<file path="src/rtl/state_timer.sv">
// Whole-second countdown timer for the traffic-light sequencer.
// Latches secondsToCount in LOAD and pulses finished at the end of the count.
module state_timer #(
  parameter int unsigned CLK_HZ = 10000,
  parameter int unsigned CNT_W  = 16
) (
  input  logic             clk,
  input  logic             reset,
  input  logic             enable_general,
  input  logic             restart,
  input  logic [CNT_W-1:0] secondsToCount,
  output logic             finished,
  output logic [CNT_W-1:0] remaining,
  output logic             second_tick
);

  localparam int unsigned PW = 16;
  localparam logic [PW-1:0] PMAX = PW'(CLK_HZ - 1);

  typedef enum logic [1:0] {
    IDLE  = 2'd0,
    LOAD  = 2'd1,
    COUNT = 2'd2,
    DONE  = 2'd3
  } state_t;

  state_t           state_q, state_d;
  logic             finished_q, finished_d;
  logic [CNT_W-1:0] remaining_q, remaining_d;
  logic [PW-1:0]    presc_q, presc_d;
  logic             tick_q, tick_d;

  logic wrap;
  logic abort;

  assign wrap  = (presc_q == PMAX);
  // DONE always hands back to LOAD so a held restart keeps pulsing
  assign abort = restart && (state_q == LOAD || state_q == COUNT);

  always_ff @(posedge clk or negedge reset) begin
    if (!reset) begin
      state_q     <= IDLE;
      finished_q  <= 1'b1;
      remaining_q <= '0;
      presc_q     <= '0;
      tick_q      <= 1'b0;
    end else begin
      state_q     <= state_d;
      finished_q  <= finished_d;
      remaining_q <= remaining_d;
      presc_q     <= presc_d;
      tick_q      <= tick_d;
    end
  end

  always_comb begin
    state_d = state_q;
    if (!enable_general) begin
      state_d = IDLE;
    end else if (abort) begin
      state_d = DONE;
    end else begin
      unique case (state_q)
        IDLE:  state_d = LOAD;
        LOAD:  state_d = (secondsToCount == '0) ? DONE : COUNT;
        COUNT: if (wrap && remaining_q == CNT_W'(1)) state_d = DONE;
        DONE:  state_d = LOAD;
        default: state_d = IDLE;
      endcase
    end
  end

  always_comb begin
    finished_d  = 1'b0;
    remaining_d = remaining_q;
    presc_d     = presc_q;
    tick_d      = 1'b0;
    if (!enable_general) begin
      finished_d  = 1'b1;
      remaining_d = '0;
      presc_d     = '0;
    end else if (abort) begin
      finished_d = 1'b1;
      presc_d    = '0;
    end else begin
      unique case (state_q)
        IDLE: ;
        LOAD: begin
          remaining_d = secondsToCount;
          presc_d     = '0;
          finished_d  = (secondsToCount == '0);
        end
        COUNT: begin
          if (wrap) begin
            presc_d     = '0;
            tick_d      = 1'b1;
            finished_d  = (remaining_q == CNT_W'(1));
            if (remaining_q != '0) remaining_d = remaining_q - CNT_W'(1);
          end else begin
            presc_d = presc_q + PW'(1);
          end
        end
        DONE: ;
        default: finished_d = 1'b1;
      endcase
    end
  end

  assign finished    = finished_q;
  assign remaining   = remaining_q;
  assign second_tick = tick_q;

endmodule

</file>
<file path="config.mk">
export PLATFORM = asap7
export DESIGN_NAME = state_timer
export DESIGN_NICKNAME = d
export VERILOG_FILES = /design/src/rtl/state_timer.sv
export SDC_FILE = /design/constraint.sdc
export NUM_CORES = 1
export LEC_CHECK = 0
export BUFFER_PORTS_ARGS = -buffer_cell BUFx2_ASAP7_75t_R
export CAP_MARGIN = 20
export CORE_AREA = 2 2 9.9 10.1
export CORNER = BC
export DETAILED_ROUTE_END_ITERATION = 10
export DIE_AREA = 0 0 11.9 12.1
export MAX_ROUTING_LAYER = M5
export PLACE_DENSITY = 0.77
export SLEW_MARGIN = 20
export SYNTH_ARGS = -nofsm -noshare
export SYNTH_HDL_FRONTEND = slang
export SYNTH_SLANG_ARGS = --single-unit
</file>
<file path="constraint.sdc">
# times in ps, capacitances in fF
create_clock -name clk -period 290 [get_ports clk]
set_input_delay 0 -clock clk [delete_from_list [all_inputs] [get_ports clk]]
set_output_delay 0 -clock clk [all_outputs]
set_load 5 [all_outputs]
</file>
## Yosys cells after proc, flatten, opt, wreduce, memory -nomap -nowiden

Index checks and enable logic that the tools add are counted.
Widths: inputs -> output; s select.

| operators by class | value |
|---|---|
| add/subtract/negate cells | 2 |
| equality and inequality tests | 11 |
| muxes and demuxes | 22 |
| reductions and logical operators | 8 |

Operator list:

| cell | count |
|---|---|
| $mux 16 | 7 |
| $pmux 16 s2 | 2 |
| $add 16x1->16 const B | 1 |
| $eq 16x1->1 const B | 1 |
| $eq 16x14->1 const B | 1 |
| $logic_not 16->1 | 1 |
| $reduce_bool 16->1 | 1 |
| $sub 16x1->16 const B | 1 |
| $mux 1 | 8 |
| $mux 2 | 3 |
| $pmux 2 s3 | 1 |
| $eq 2x2->1 const B | 2 |
| $ne 4x1->1 const B | 1 |
| $ne 4x3->1 const B | 1 |
| $reduce_and 4->1 | 1 |
| $ne 3x1->1 const B | 1 |
| $ne 3x2->1 const B | 1 |
| $ne 3x3->1 const B | 1 |
| $eq 2x1->1 const B | 1 |
| $logic_and 1x1->1 | 2 |
| $logic_not 2->1 | 1 |
| $ne 2x2->1 const B | 1 |
| $pmux 1 s2 | 1 |
| $reduce_or 2->1 | 1 |
| $logic_or 1x1->1 | 1 |

| word-level totals | value |
|---|---|
| register bits after elaboration | 36 |
| input port bits | 20 |
| output and inout port bits | 18 |
| word-level logic and storage cells | 48 |

## Logic depth before layout (Yosys ltp)

Gate-level depths: netlist of run 1.

| depth | value |
|---|---|
| depth after elaboration | 6 |
| mapped depth | 7 |
| depth with buffers taken out | 5 |

## Worst setup path before layout of run 1

Ideal clock, no wire load.

| timing path | value |
|---|---|
| path kind | register to register |
| from | register presc_q[0] |
| to | register remaining_q[2] (netlist: remaining[2]) |
| arrival | 209.5 ps |
| data required time | 275.1 ps |
| slack | 65.7 ps |
| stages on the path, launching flop included | 7 |
| path buffers | 1 |
| clock period less this slack | 224.3 ps |
| path through | DFFASRHQNx1 -> OR4x2 -> OR5x1 -> OA31x2 -> BUFx4f -> NOR3x1 -> AO221x2 |

| between the ends | value |
|---|---|
| word-level cells in the longest chain between the ends | 3 |

Ends and longest elaborated chain:

| element | line | source |
|---|---|---|
| start: declaration | 30 | `logic [PW-1:0] presc_q, presc_d;` |
| start signal: assignment | 51 | `presc_q <= presc_d;` |
| $eq 16x14->1 | 36 | `assign wrap = (presc_q == PMAX);` |
| $ne 3x3->1 (no line) | - |  |
| $reduce_and 4->1 (no line) | - |  |
| end signal: assignment | 50 | `remaining_q <= remaining_d;` |
| end: declaration | 29 | `logic [CNT_W-1:0] remaining_q, remaining_d;` |

No other way between the ends.
A chain may end at the register's enable or synchronous reset.

## Final worst setup path of run 1

| timing path | value |
|---|---|
| from | register presc_q[0] |
| to | register remaining_q[8] (netlist: remaining[8]) |

The elaborated chain is that of the path after synthesis.

==> flow_metrics.py, run 1 <==
metrics = {
    "critical_path": {
        "r2r-end": "remaining[8]$_DFFE_PN0P_",
        "cpLargestDelayFamily": "simple AND/OR/NAND/NOR gates",
        "end_kind": "flop",
        "crit_chain": "OR4x2, OR5x1, OA31x2, NOR3x1, AO221x2",
        "worstSetupStartpointType": "flop",
        "crit_slowest_cell": "DFFASRHQNx1",
        "crit_type": "reg -> reg",
        "slowest_delay_ps": 58,
        "cp.arrival_ps": 266,
        "ff2ff_path_depth": 5,
        "critical_path_required_ps": 317,
        "r2r_setup_slack_ps": 51,
        "timing.rr.start": "presc_q[0]$_DFFE_PN0P_",
        "path_buf_inv": 0,
        "path_max_fanout": 7,
    },
    "drt": {
        "drt_iter0_drc": 129,
        "wire_per_inst_um": 1.983,
        "routed_via_density": 7.149,
        "dr_total_vias": 2974,
        "wl_um": 825,
        "wl_m2_um": 282,
        "wl_m3_um": 375,
        "routed.top_layer": "M5",
        "wl_m4_um": 118,
        "ant_nets": 0,
        "post-route-drc-count": 0,
        "drtPass1Iterations": 4,
    },
    "finish": {
        "fillCellCount": 327,
        "nets": 377,
        "antenna_cells": 0,
        "post-route-util_pct": 70.84,
        "drive_above_1_share_pct": 34.36,
        "syn_to_final_growth_pct": 24.49,
        "final_cells": 416,
    },
    "yosys": {
        "synth_ff_type": "DFFASRHQNx1",
        "synth_top_area_share_pct": 39.11,
        "synthTopCellsByArea": "DFFASRHQNx1 39%, AND3x1 5.8%, INVx1 3.9%",
        "ys_types": 35,
        "async_reset_ff_share_pct": 100.0,
        "synth_cells": 251,
        "yosysWarnings": 1,
        "avgSynthCellArea_sq_um": 0.1390,
        "yosysSeqAreaShare_pct": 39.11,
        "netlist_area_sq_um": 34.89,
        "ys_seq_elements": 36,
        "yosys.area.top_type": "DFFASRHQNx1",
    },
    "clocking": {
        "htree_levels": 2,
        "cts_tree": "built",
        "cts-root-buf": "BUFx2",
        "clock-sinks": 36,
        "cts_max_path_buffers": 2,
        "insertion_delay_ps": 40,
        "postCtsSetupRepairBufs": 0,
        "cts.reportedPaths.clkPinSlew_ps": 27,
        "cts_buffers": 5,
    },
    "placement": {
        "place_congestion": 0.6420,
        "place_inst": 373,
        "numPortBuffers": 37,
        "place_hpwl_um": 592.5,
    },
    "timing": {
        "min_period_ps": 239.2,
        "fin_setup_tns_ps": 0,
        "slew_headroom_pct": 63.28,
        "min_period_over_period_pct": 82.47,
        "drv_slew": 0,
        "setup_viol": 0,
        "fmax_mhz": 4181,
        "rsz0062_at_grt": "no",
        "hold_violations": 0,
        "clock-skew-final_ps": 4.131,
        "worstMarginPinSlew_ps": 117.5,
    },
    "grt": {
        "grt_usage_pct": 9.231,
        "grt_overflow_total": 0,
        "grt_max_degree": 36,
        "grt_pass1_vias": 2652,
        "grt_pass1_wl_um": 1332,
    },
    "floorplanning": {
        "fp.dieH_um": 12.10,
        "rows": 29,
        "die_w_um": 11.90,
        "initial_core_util_pct": 56.91,
        "dieArea_sq_um": 144.0,
        "core-area_sq_um": 61.31,
        "io_pins": 38,
    },
    "power_and_ir_drop": {
        "peakVddDrop_mv": 3.195,
        "pwr_density_cell_mw_per_mm2": 12460,
        "power.leakage_nw": 20.28,
    },
    "outcome": {
        "status": "completed",
    },
    "worst_hold_path": {
        "hold_path_depth": 4,
        "worstHoldPathType": "in -> reg",
        "worstHoldStart": "secondsToCount[15]",
        "holdPathEnd": "remaining[15]$_DFFE_PN0P_",
    },
    "run": {
        "cap_violations": 0,
    },
}
-- stage by stage --
stage	total power, W	setup WS, ps	cell area [sq um]	hold WS [ps]
2_1_floorplan	0.0003691	65.66	36.42	-25.79
3_3_place_gp	0.0004091	59.93	40.12	24.49
3_5_place_dp	0.0004102	56.96	40.12	25.19
4_1_cts	0.0005375	52.48	43.22	0.2270
5_1_grt	0.0005576	45.85	43.43	0.03711
6_report	0.0005411	50.83	43.43	2.269
-- power breakdown --
| group | internal, W | switching, W | total (W) |
|---|---|---|---|
| logic | 0.000108 | 0.000148 | 0.000256 |
| clock network | 0.0000508 | 0.0000685 | 0.000119 |
| registers | 0.000141 | 0.0000241 | 0.000165 |
-- worst max-delay path by stage --
stage                                 startpoint                   endpoint  slack [ps]  cells past startpoint
after floorplan           presc_q[0]$_DFFE_PN0P_   remaining[2]$_DFFE_PN0P_          66                      6
after global placement    presc_q[0]$_DFFE_PN0P_  remaining[11]$_DFFE_PN0P_          60                      5
after detailed placement  presc_q[0]$_DFFE_PN0P_  remaining[11]$_DFFE_PN0P_          57                      5
after CTS                 presc_q[0]$_DFFE_PN0P_  remaining[11]$_DFFE_PN0P_          52                      5
after global routing      presc_q[0]$_DFFE_PN0P_  remaining[11]$_DFFE_PN0P_          46                      5
final                     presc_q[0]$_DFFE_PN0P_   remaining[8]$_DFFE_PN0P_          51                      5
-- flip-flops by register name, indices dropped and copies added (netlist names) --
signal	count
presc_q	16
remaining	16
finished	1
state_q	2
second_tick	1
-- logic make-up after synthesis --
logic type	count (synthesis)	synth area share, %
AO/OA/AOI/OAI	57	20.85
AND/OR/NAND/NOR	109	30.34
buffers and inverters	41	6.352
other	1	0.1254
flip-flops	36	39.11
XOR/XNOR	7	3.218
-- routing by layer --
layer | GRT usage (%) | vias up
M2 | 17.07 | 1580
M4 | 2.487 | 37
M1 | - | 1097
M6 | - | 0
M3 | 12.44 | 260
M7 | - | -
M5 | 2.942 | 0
-- area by class of cell --
| cell class | instances | area, sq um | area share (%) |
|---|---|---|---|
| inverter | 31 | 1.356 | 3.122 |
| tap | 58 | 1.691 | 3.894 |
| timing repair buffer | 74 | 5.424 | 12.49 |
| sequential | 36 | 13.65 | 31.42 |
| multi-input combinational | 173 | 18.98 | 43.71 |
| tie | 36 | 1.575 | 3.625 |
| clock buffer | 6 | 0.5978 | 1.376 |
| clock inverter | 2 | 0.1604 | 0.3693 |
-- worst register-to-register path, stage by stage, from the launching register on --
cell and delay (ps):
DFFASRHQNx1 58, OR4x2 43, OR5x1 40, OA31x2 33
NOR3x1 24, AO221x2 28
-- cell usage after synthesis (3+ instances only) --
| cell type | n |
|---|---|
| OR4x1 | 5 |
| XNOR2x2 | 5 |
| OA31x2 | 3 |
| OR3x1 | 12 |
| AOI21x1 | 7 |
| OR5x1 | 5 |
| INVx1 | 31 |
| DFFASRHQNx1 | 36 |
| AO221x1 | 3 |
| AO22x1 | 5 |
| AND5x1 | 5 |
| NAND2x1 | 12 |
| BUFx2 | 7 |
| AND2x2 | 14 |
| NOR2x1 | 9 |
| AO21x1 | 11 |
| OR2x2 | 5 |
| AND4x1 | 11 |
| OAI21x1 | 5 |
| AO32x1 | 9 |
| AO221x2 | 5 |
| AND3x1 | 23 |
| NOR3x1 | 6 |
-- what timing repair did --
| item | 4_1_cts | 5_1_grt |
|---|---|---|
| hold buffers | 32 | 3 |
| gates resized for setup | 0 | 0 |
| endpoints found under the hold margin | 56 | 3 |
-- cell usage in the layout, fill, tap and decap left out, drive strengths merged --
cell	synthesis	routed
OR3	12	12
OR5	5	5
OR4	6	6
AO21	11	11
OA211	2	2
AOI211	2	2
AO32	9	9
OA21	2	2
DFFASRHQN	36	36
XNOR2	5	5
AOI21	7	7
TIEHI	1	36
NAND2	12	12
BUF	10	80
NOR3	6	6
NOR2	10	10
AND5	5	5
OR2	5	5
AOI22	2	2
INV	31	33
AND4	11	11
XOR2	2	2
AO22	5	5
AO221	8	8
AO211	1	1
AND2	14	14
OAI21	5	5
AND3	23	23
OA31	3	3
No activity file was read; power rests on OpenSTA's default activity.
==> run 2: changes to the inputs <==
Settings changed: CORE_AREA 2 2 9.9 10.1 to 2 2 10.3 10.5, DIE_AREA 0 0 11.9 12.1 to 0 0 12.3 12.5, PLACE_DENSITY 0.77 to 0.74.
Clock period 290 ps to 198 ps, I/O delays scaled along.
==> flow_metrics.py, run 2 (synthesized netlist as in run 1, its figures left out) <==
metrics = {
    "finish": {
        "syn_to_final_growth_pct": 37.99,
        "nets": 420,
        "fin_area_sq_um": 48.14,
        "antenna_cells": 0,
        "final_cell_mix": "74 x BUFx2, 43 x BUFx3, 36 x DFFASRHQNx1, 36 x TIEHIx1, 31 x INVx1",
        "final_common_cell": "BUFx2",
        "drive_above_1_share_pct": 42.64,
        "fillCellCount": 341,
        "post-route-util_pct": 72.41,
    },
    "placement": {
        "place_hpwl_um": 669.9,
        "placed_cell_area_sq_um": 44.29,
        "numPortBuffers": 37,
        "place_congestion": 0.6719,
    },
    "critical_path": {
        "path_max_fanout": 5,
        "crit_chain": "OR4x2, OR5x1, OA31x2, BUFx3, OR3x1, AO32x1",
        "cp.arrival_ps": 242,
        "crit_slowest_cell": "DFFASRHQNx1",
        "slowest_delay_ps": 47,
        "worstSetupStartpointType": "flop",
        "crit_type": "reg -> reg",
        "critical_path_required_ps": 235,
        "end_kind": "flop",
    },
    "grt": {
        "grt_max_degree": 20,
        "grt_usage_pct": 9.175,
        "grt_pass1_wl_um": 1393,
        "grt_overflow_total": 0,
        "grt_pass1_vias": 2922,
    },
    "drt": {
        "ant_nets": 0,
        "routed_via_density": 6.946,
        "wl_um": 900,
        "drt_iter0_drc": 128,
        "drtPass1Iterations": 4,
        "post-route-drc-count": 0,
        "wire_per_inst_um": 1.952,
        "dr_total_vias": 3202,
    },
    "timing": {
        "clock-skew-final_ps": 4.593,
        "drv_slew": 0,
        "fmax_mhz": 4885,
        "min_period_ps": 204.7,
        "worstMarginPinSlew_ps": 63.65,
        "rsz0062_at_grt": "yes",
        "hold_violations": 0,
        "slew_headroom_pct": 80.11,
        "setup_ws_ps": -6.720,
        "setup_viol": 21,
        "min_period_over_period_pct": 103.4,
    },
    "power_and_ir_drop": {
        "peakVddDrop_mv": 5.104,
        "power.leakage_nw": 26.34,
        "pwr_density_cell_mw_per_mm2": 18100,
    },
    "floorplanning": {
        "die_w_um": 12.30,
        "fp.dieH_um": 12.50,
        "rows": 30,
        "dieArea_sq_um": 153.8,
        "initial_core_util_pct": 52.48,
        "io_pins": 38,
        "core-area_sq_um": 66.48,
    },
    "worst_hold_path": {
        "worstHoldPathType": "in -> reg",
    },
    "outcome": {
        "failed_checks": "negative setup slack",
        "status": "complete, but fails checks",
    },
    "clocking": {
        "cts_buffers": 5,
        "cts.reportedPaths.clkPinSlew_ps": 29,
        "insertion_delay_ps": 41,
        "cts-root-buf": "BUFx2",
        "clock-sinks": 36,
        "cts_tree": "built",
        "cts_max_path_buffers": 2,
        "htree_levels": 2,
    },
    "run": {
        "cap_violations": 0,
    },
}
## run 2: worst paths after layout
kind	slack, ps	cells past startpoint	end	from
worst max register to register	-7	6	remaining[13]$_DFFE_PN0P_	presc_q[0]$_DFFE_PN0P_
worst min-delay path	1	4	remaining[15]$_DFFE_PN0P_	secondsToCount[15]
max in group asynchronous	149	5	finished$_DFF_PN1_	reset
worst min register to register	57	2	presc_q[5]$_DFFE_PN0P_	presc_q[5]$_DFFE_PN0P_
min in group asynchronous	6	5	remaining[10]$_DFFE_PN0P_	reset
worst max-delay path	-7	6	remaining[13]$_DFFE_PN0P_	presc_q[0]$_DFFE_PN0P_
## run 2: stage by stage
step	setup slack, ps	hold slack [ps]	std cells	power [W]	TNS (ps)
after global placement	1.057	9.281	417	0.0006704	0
final	-6.720	1.378	461	0.0008716	-89.94
after detailed placement	-2.142	9.607	417	0.0006734	-8.200
after global routing	-10.48	0.9269	461	0.0008951	-142.1
after floorplan	-15.63	-25.79	286	0.0005444	-144.9
after CTS	-5.977	0.04289	459	0.0008623	-49.24
## run 2: final cells by class
| type | count | area, sq um | share of cell area [%] |
|---|---|---|---|
| Sequential cell | 36 | 13.65 | 28.35 |
| Clock buffer | 6 | 0.5978 | 1.242 |
| Multi-Input combinational cell | 173 | 19.54 | 40.58 |
| Inverter | 31 | 1.356 | 2.816 |
| Timing Repair Buffer | 117 | 9.521 | 19.78 |
| Tie cell | 36 | 1.575 | 3.271 |
| Tap cell | 60 | 1.750 | 3.634 |
| Clock inverter | 2 | 0.1604 | 0.3331 |
## run 2: timing repair
action,4_1_cts,5_1_grt
cloned,0,0
hold buffers,31,1
pin swaps,3,10
gates resized for setup,1,2
setup buffers,3,1
setup endpoints to repair,19,30
hold endpoints to repair,39,1
## run 2: layer usage
layer	GRT usage, %	share of wire (%)	routed length (um)
M7	-	0	0
M5	2.738	5.1	46
M2	15.81	35	318
M3	13.95	48	435
M6	-	0	0
M4	1.744	11	100
## run 2: report_power, final
| group | switching (W) | total (W) | internal (W) |
|---|---|---|---|
| Clock | 0.000102 | 0.000177 | 0.0000746 |
| Combinational | 0.000255 | 0.000471 | 0.000216 |
| Sequential | 0.0000171 | 0.000224 | 0.000207 |
## run 2: critical path, delay by kind of cell, from the launching register on
kind / cells / cell delay, ps
buffers and inverters: 1 / 18
DFF: 1 / 47
and+or+nand+nor: 3 / 91
AOI/OAI and AO/OA: 2 / 43
==> run 3: changes to the inputs <==
==> constraint.sdc (replaced) <==
# times in ps, capacitances in fF
create_clock -name clk -period 198 [get_ports clk]
set_input_delay 19.8 -clock clk [delete_from_list [all_inputs] [get_ports clk]]
set_output_delay 19.8 -clock clk [all_outputs]
set_load 5 [all_outputs]
==> flow_metrics.py, run 3 (synthesized netlist as in run 1, its figures left out) <==
metrics = {
    "placement": {
        "place_inst": 415,
        "place_hpwl_um": 656.9,
        "numPortBuffers": 37,
        "place_congestion": 0.6765,
    },
    "finish": {
        "syn_to_final_growth_pct": 33.18,
        "antenna_cells": 0,
        "final_common_cell": "BUFx2",
        "nets": 391,
        "final_cells": 432,
        "final_cell_mix": "46 x BUFx2, 41 x BUFx3, 36 x DFFASRHQNx1, 36 x TIEHIx1, 31 x INVx1",
        "drive_above_1_share_pct": 38.71,
    },
    "timing": {
        "setup_viol": 10,
        "min_period_ps": 205.1,
        "min_period_over_period_pct": 103.6,
        "fmax_mhz": 4876,
        "clock-skew-final_ps": 3.522,
        "rsz0062_at_grt": "yes",
        "setup_ws_ps": -7.094,
        "worstMarginPinSlew_ps": 43.78,
        "drv_slew": 0,
        "slew_headroom_pct": 86.32,
        "hold_violations": 0,
    },
    "critical_path": {
        "worstSetupStartpointType": "flop",
        "path_max_fanout": 5,
        "end_kind": "flop",
        "cp.arrival_ps": 231,
        "crit_type": "reg -> reg",
        "critical_path_required_ps": 224,
    },
    "floorplanning": {
        "rows": 30,
        "io_pins": 38,
        "fp.dieH_um": 12.50,
        "die_w_um": 12.30,
        "initial_core_util_pct": 52.48,
        "core-area_sq_um": 66.48,
        "dieArea_sq_um": 153.8,
    },
    "power_and_ir_drop": {
        "power.leakage_nw": 25.31,
        "p_clk_share_pct": 18.6,
        "peakVddDrop_mv": 4.787,
        "switching_share_pct": 42.25,
        "combPwrFrac_pct": 55.2,
        "total_power_w": 0.0008615,
        "p_int_w": 0.0004975,
        "p_sw_w": 0.0003640,
        "seq_power_share_pct": 26.2,
        "pwr_density_cell_mw_per_mm2": 18540,
    },
    "drt": {
        "drt_iter0_drc": 126,
        "routed_via_density": 6.829,
        "post-route-drc-count": 0,
        "dr_total_vias": 2950,
        "wl_um": 831,
        "wire_per_inst_um": 1.924,
        "ant_nets": 0,
        "drtPass1Iterations": 4,
    },
    "outcome": {
        "failed_checks": "negative setup slack",
        "status": "complete, but fails checks",
    },
    "grt": {
        "grt_pass1_vias": 2631,
        "grt_usage_pct": 8.554,
        "grt_overflow_total": 0,
        "grt_pass1_wl_um": 1295,
        "grt_max_degree": 18,
    },
    "clocking": {
        "insertion_delay_ps": 39,
        "cts_tree": "built",
        "cts_buffers": 5,
        "cts-root-buf": "BUFx2",
        "cts.reportedPaths.clkPinSlew_ps": 26,
        "cts_max_path_buffers": 2,
        "htree_levels": 2,
        "clock-sinks": 36,
    },
    "worst_hold_path": {
        "worstHoldPathType": "in -> async",
    },
    "run": {
        "cap_violations": 0,
    },
}
[run 3: per-layer routing]
metal	vias to the layer above	track usage (%)	wire length, um
M1	1124	-	-
M2	1598	15.72	321
M3	197	12.09	384
M4	31	1.640	81
M5	0	2.629	44
M6	0	-	0
M7	-	-	0
[run 3: stage by stage]
stage	setup TNS [ps]	util (%)	hold slack, ps	worst slack [ps]	instance area [sq um]
6_report	-45.91	69.89	2.837	-7.094	46.47
5_1_grt	-97.37	69.89	1.875	-10.94	46.47
4_1_cts	-45.99	68.53	1.353	-6.079	45.56
3_5_place_dp	-14.78	66.36	29.56	-4.097	44.12
3_3_place_gp	-2.902	66.36	29.23	-2.094	44.12
2_1_floorplan	-144.9	-	-5.992	-15.63	36.61
[run 3: cell type report]
class	count	area (sq um)
multi-input combinational	173	19.92
tie	36	1.575
inverter	31	1.356
sequential	36	13.65
fill	363	20.02
clock buffer	7	0.6124
clock inverter	1	0.08748
tap	60	1.750
timing repair buffer	88	7.523
[run 3: worst max-delay path: stages (launching register included)]
cell,delay [ps]
DFFASRHQNx1,47
OR4x2,38
OR5x1,34
OA31x2,27
BUFx6f,19
NOR3x1,8
AO221x2,17
[run 3: power groups by stage]
stage / registers, W / logic [W] / clock network (W)
5_1_grt: 0.000226 / 0.000492 / 0.000170
4_1_cts: 0.000225 / 0.000457 / 0.000163
6_report: 0.000225 / 0.000475 / 0.000161
3_3_place_gp: 0.000231 / 0.000437 / 0
2_1_floorplan: 0.000240 / 0.000304 / 0
3_5_place_dp: 0.000231 / 0.000437 / 0
[run 3: path summary, 6_finish.rpt]
kind	slack [ps]	cells past startpoint	endpoint	from
setup / recovery	-7	6	remaining[8]$_DFFE_PN0P_	presc_q[2]$_DFFE_PN0P_
hold / removal	3	3	presc_q[14]$_DFFE_PN0P_	reset
setup reg to reg	-7	6	remaining[8]$_DFFE_PN0P_	presc_q[2]$_DFFE_PN0P_
hold reg to reg	54	2	presc_q[11]$_DFFE_PN0P_	presc_q[10]$_DFFE_PN0P_
max in group asynchronous	152	4	presc_q[13]$_DFFE_PN0P_	reset
min in group clk	4	3	second_tick$_DFF_PN0_	restart
[run 3: what timing repair did]
action | 4_1_cts | 5_1_grt
pin swaps | 5 | 10
endpoints found under the setup margin | 15 | 26
endpoints found under the hold margin | 19 | 0
setup buffers | 2 | 4
hold buffers | 3 | 0
gates resized for setup | 3 | 6
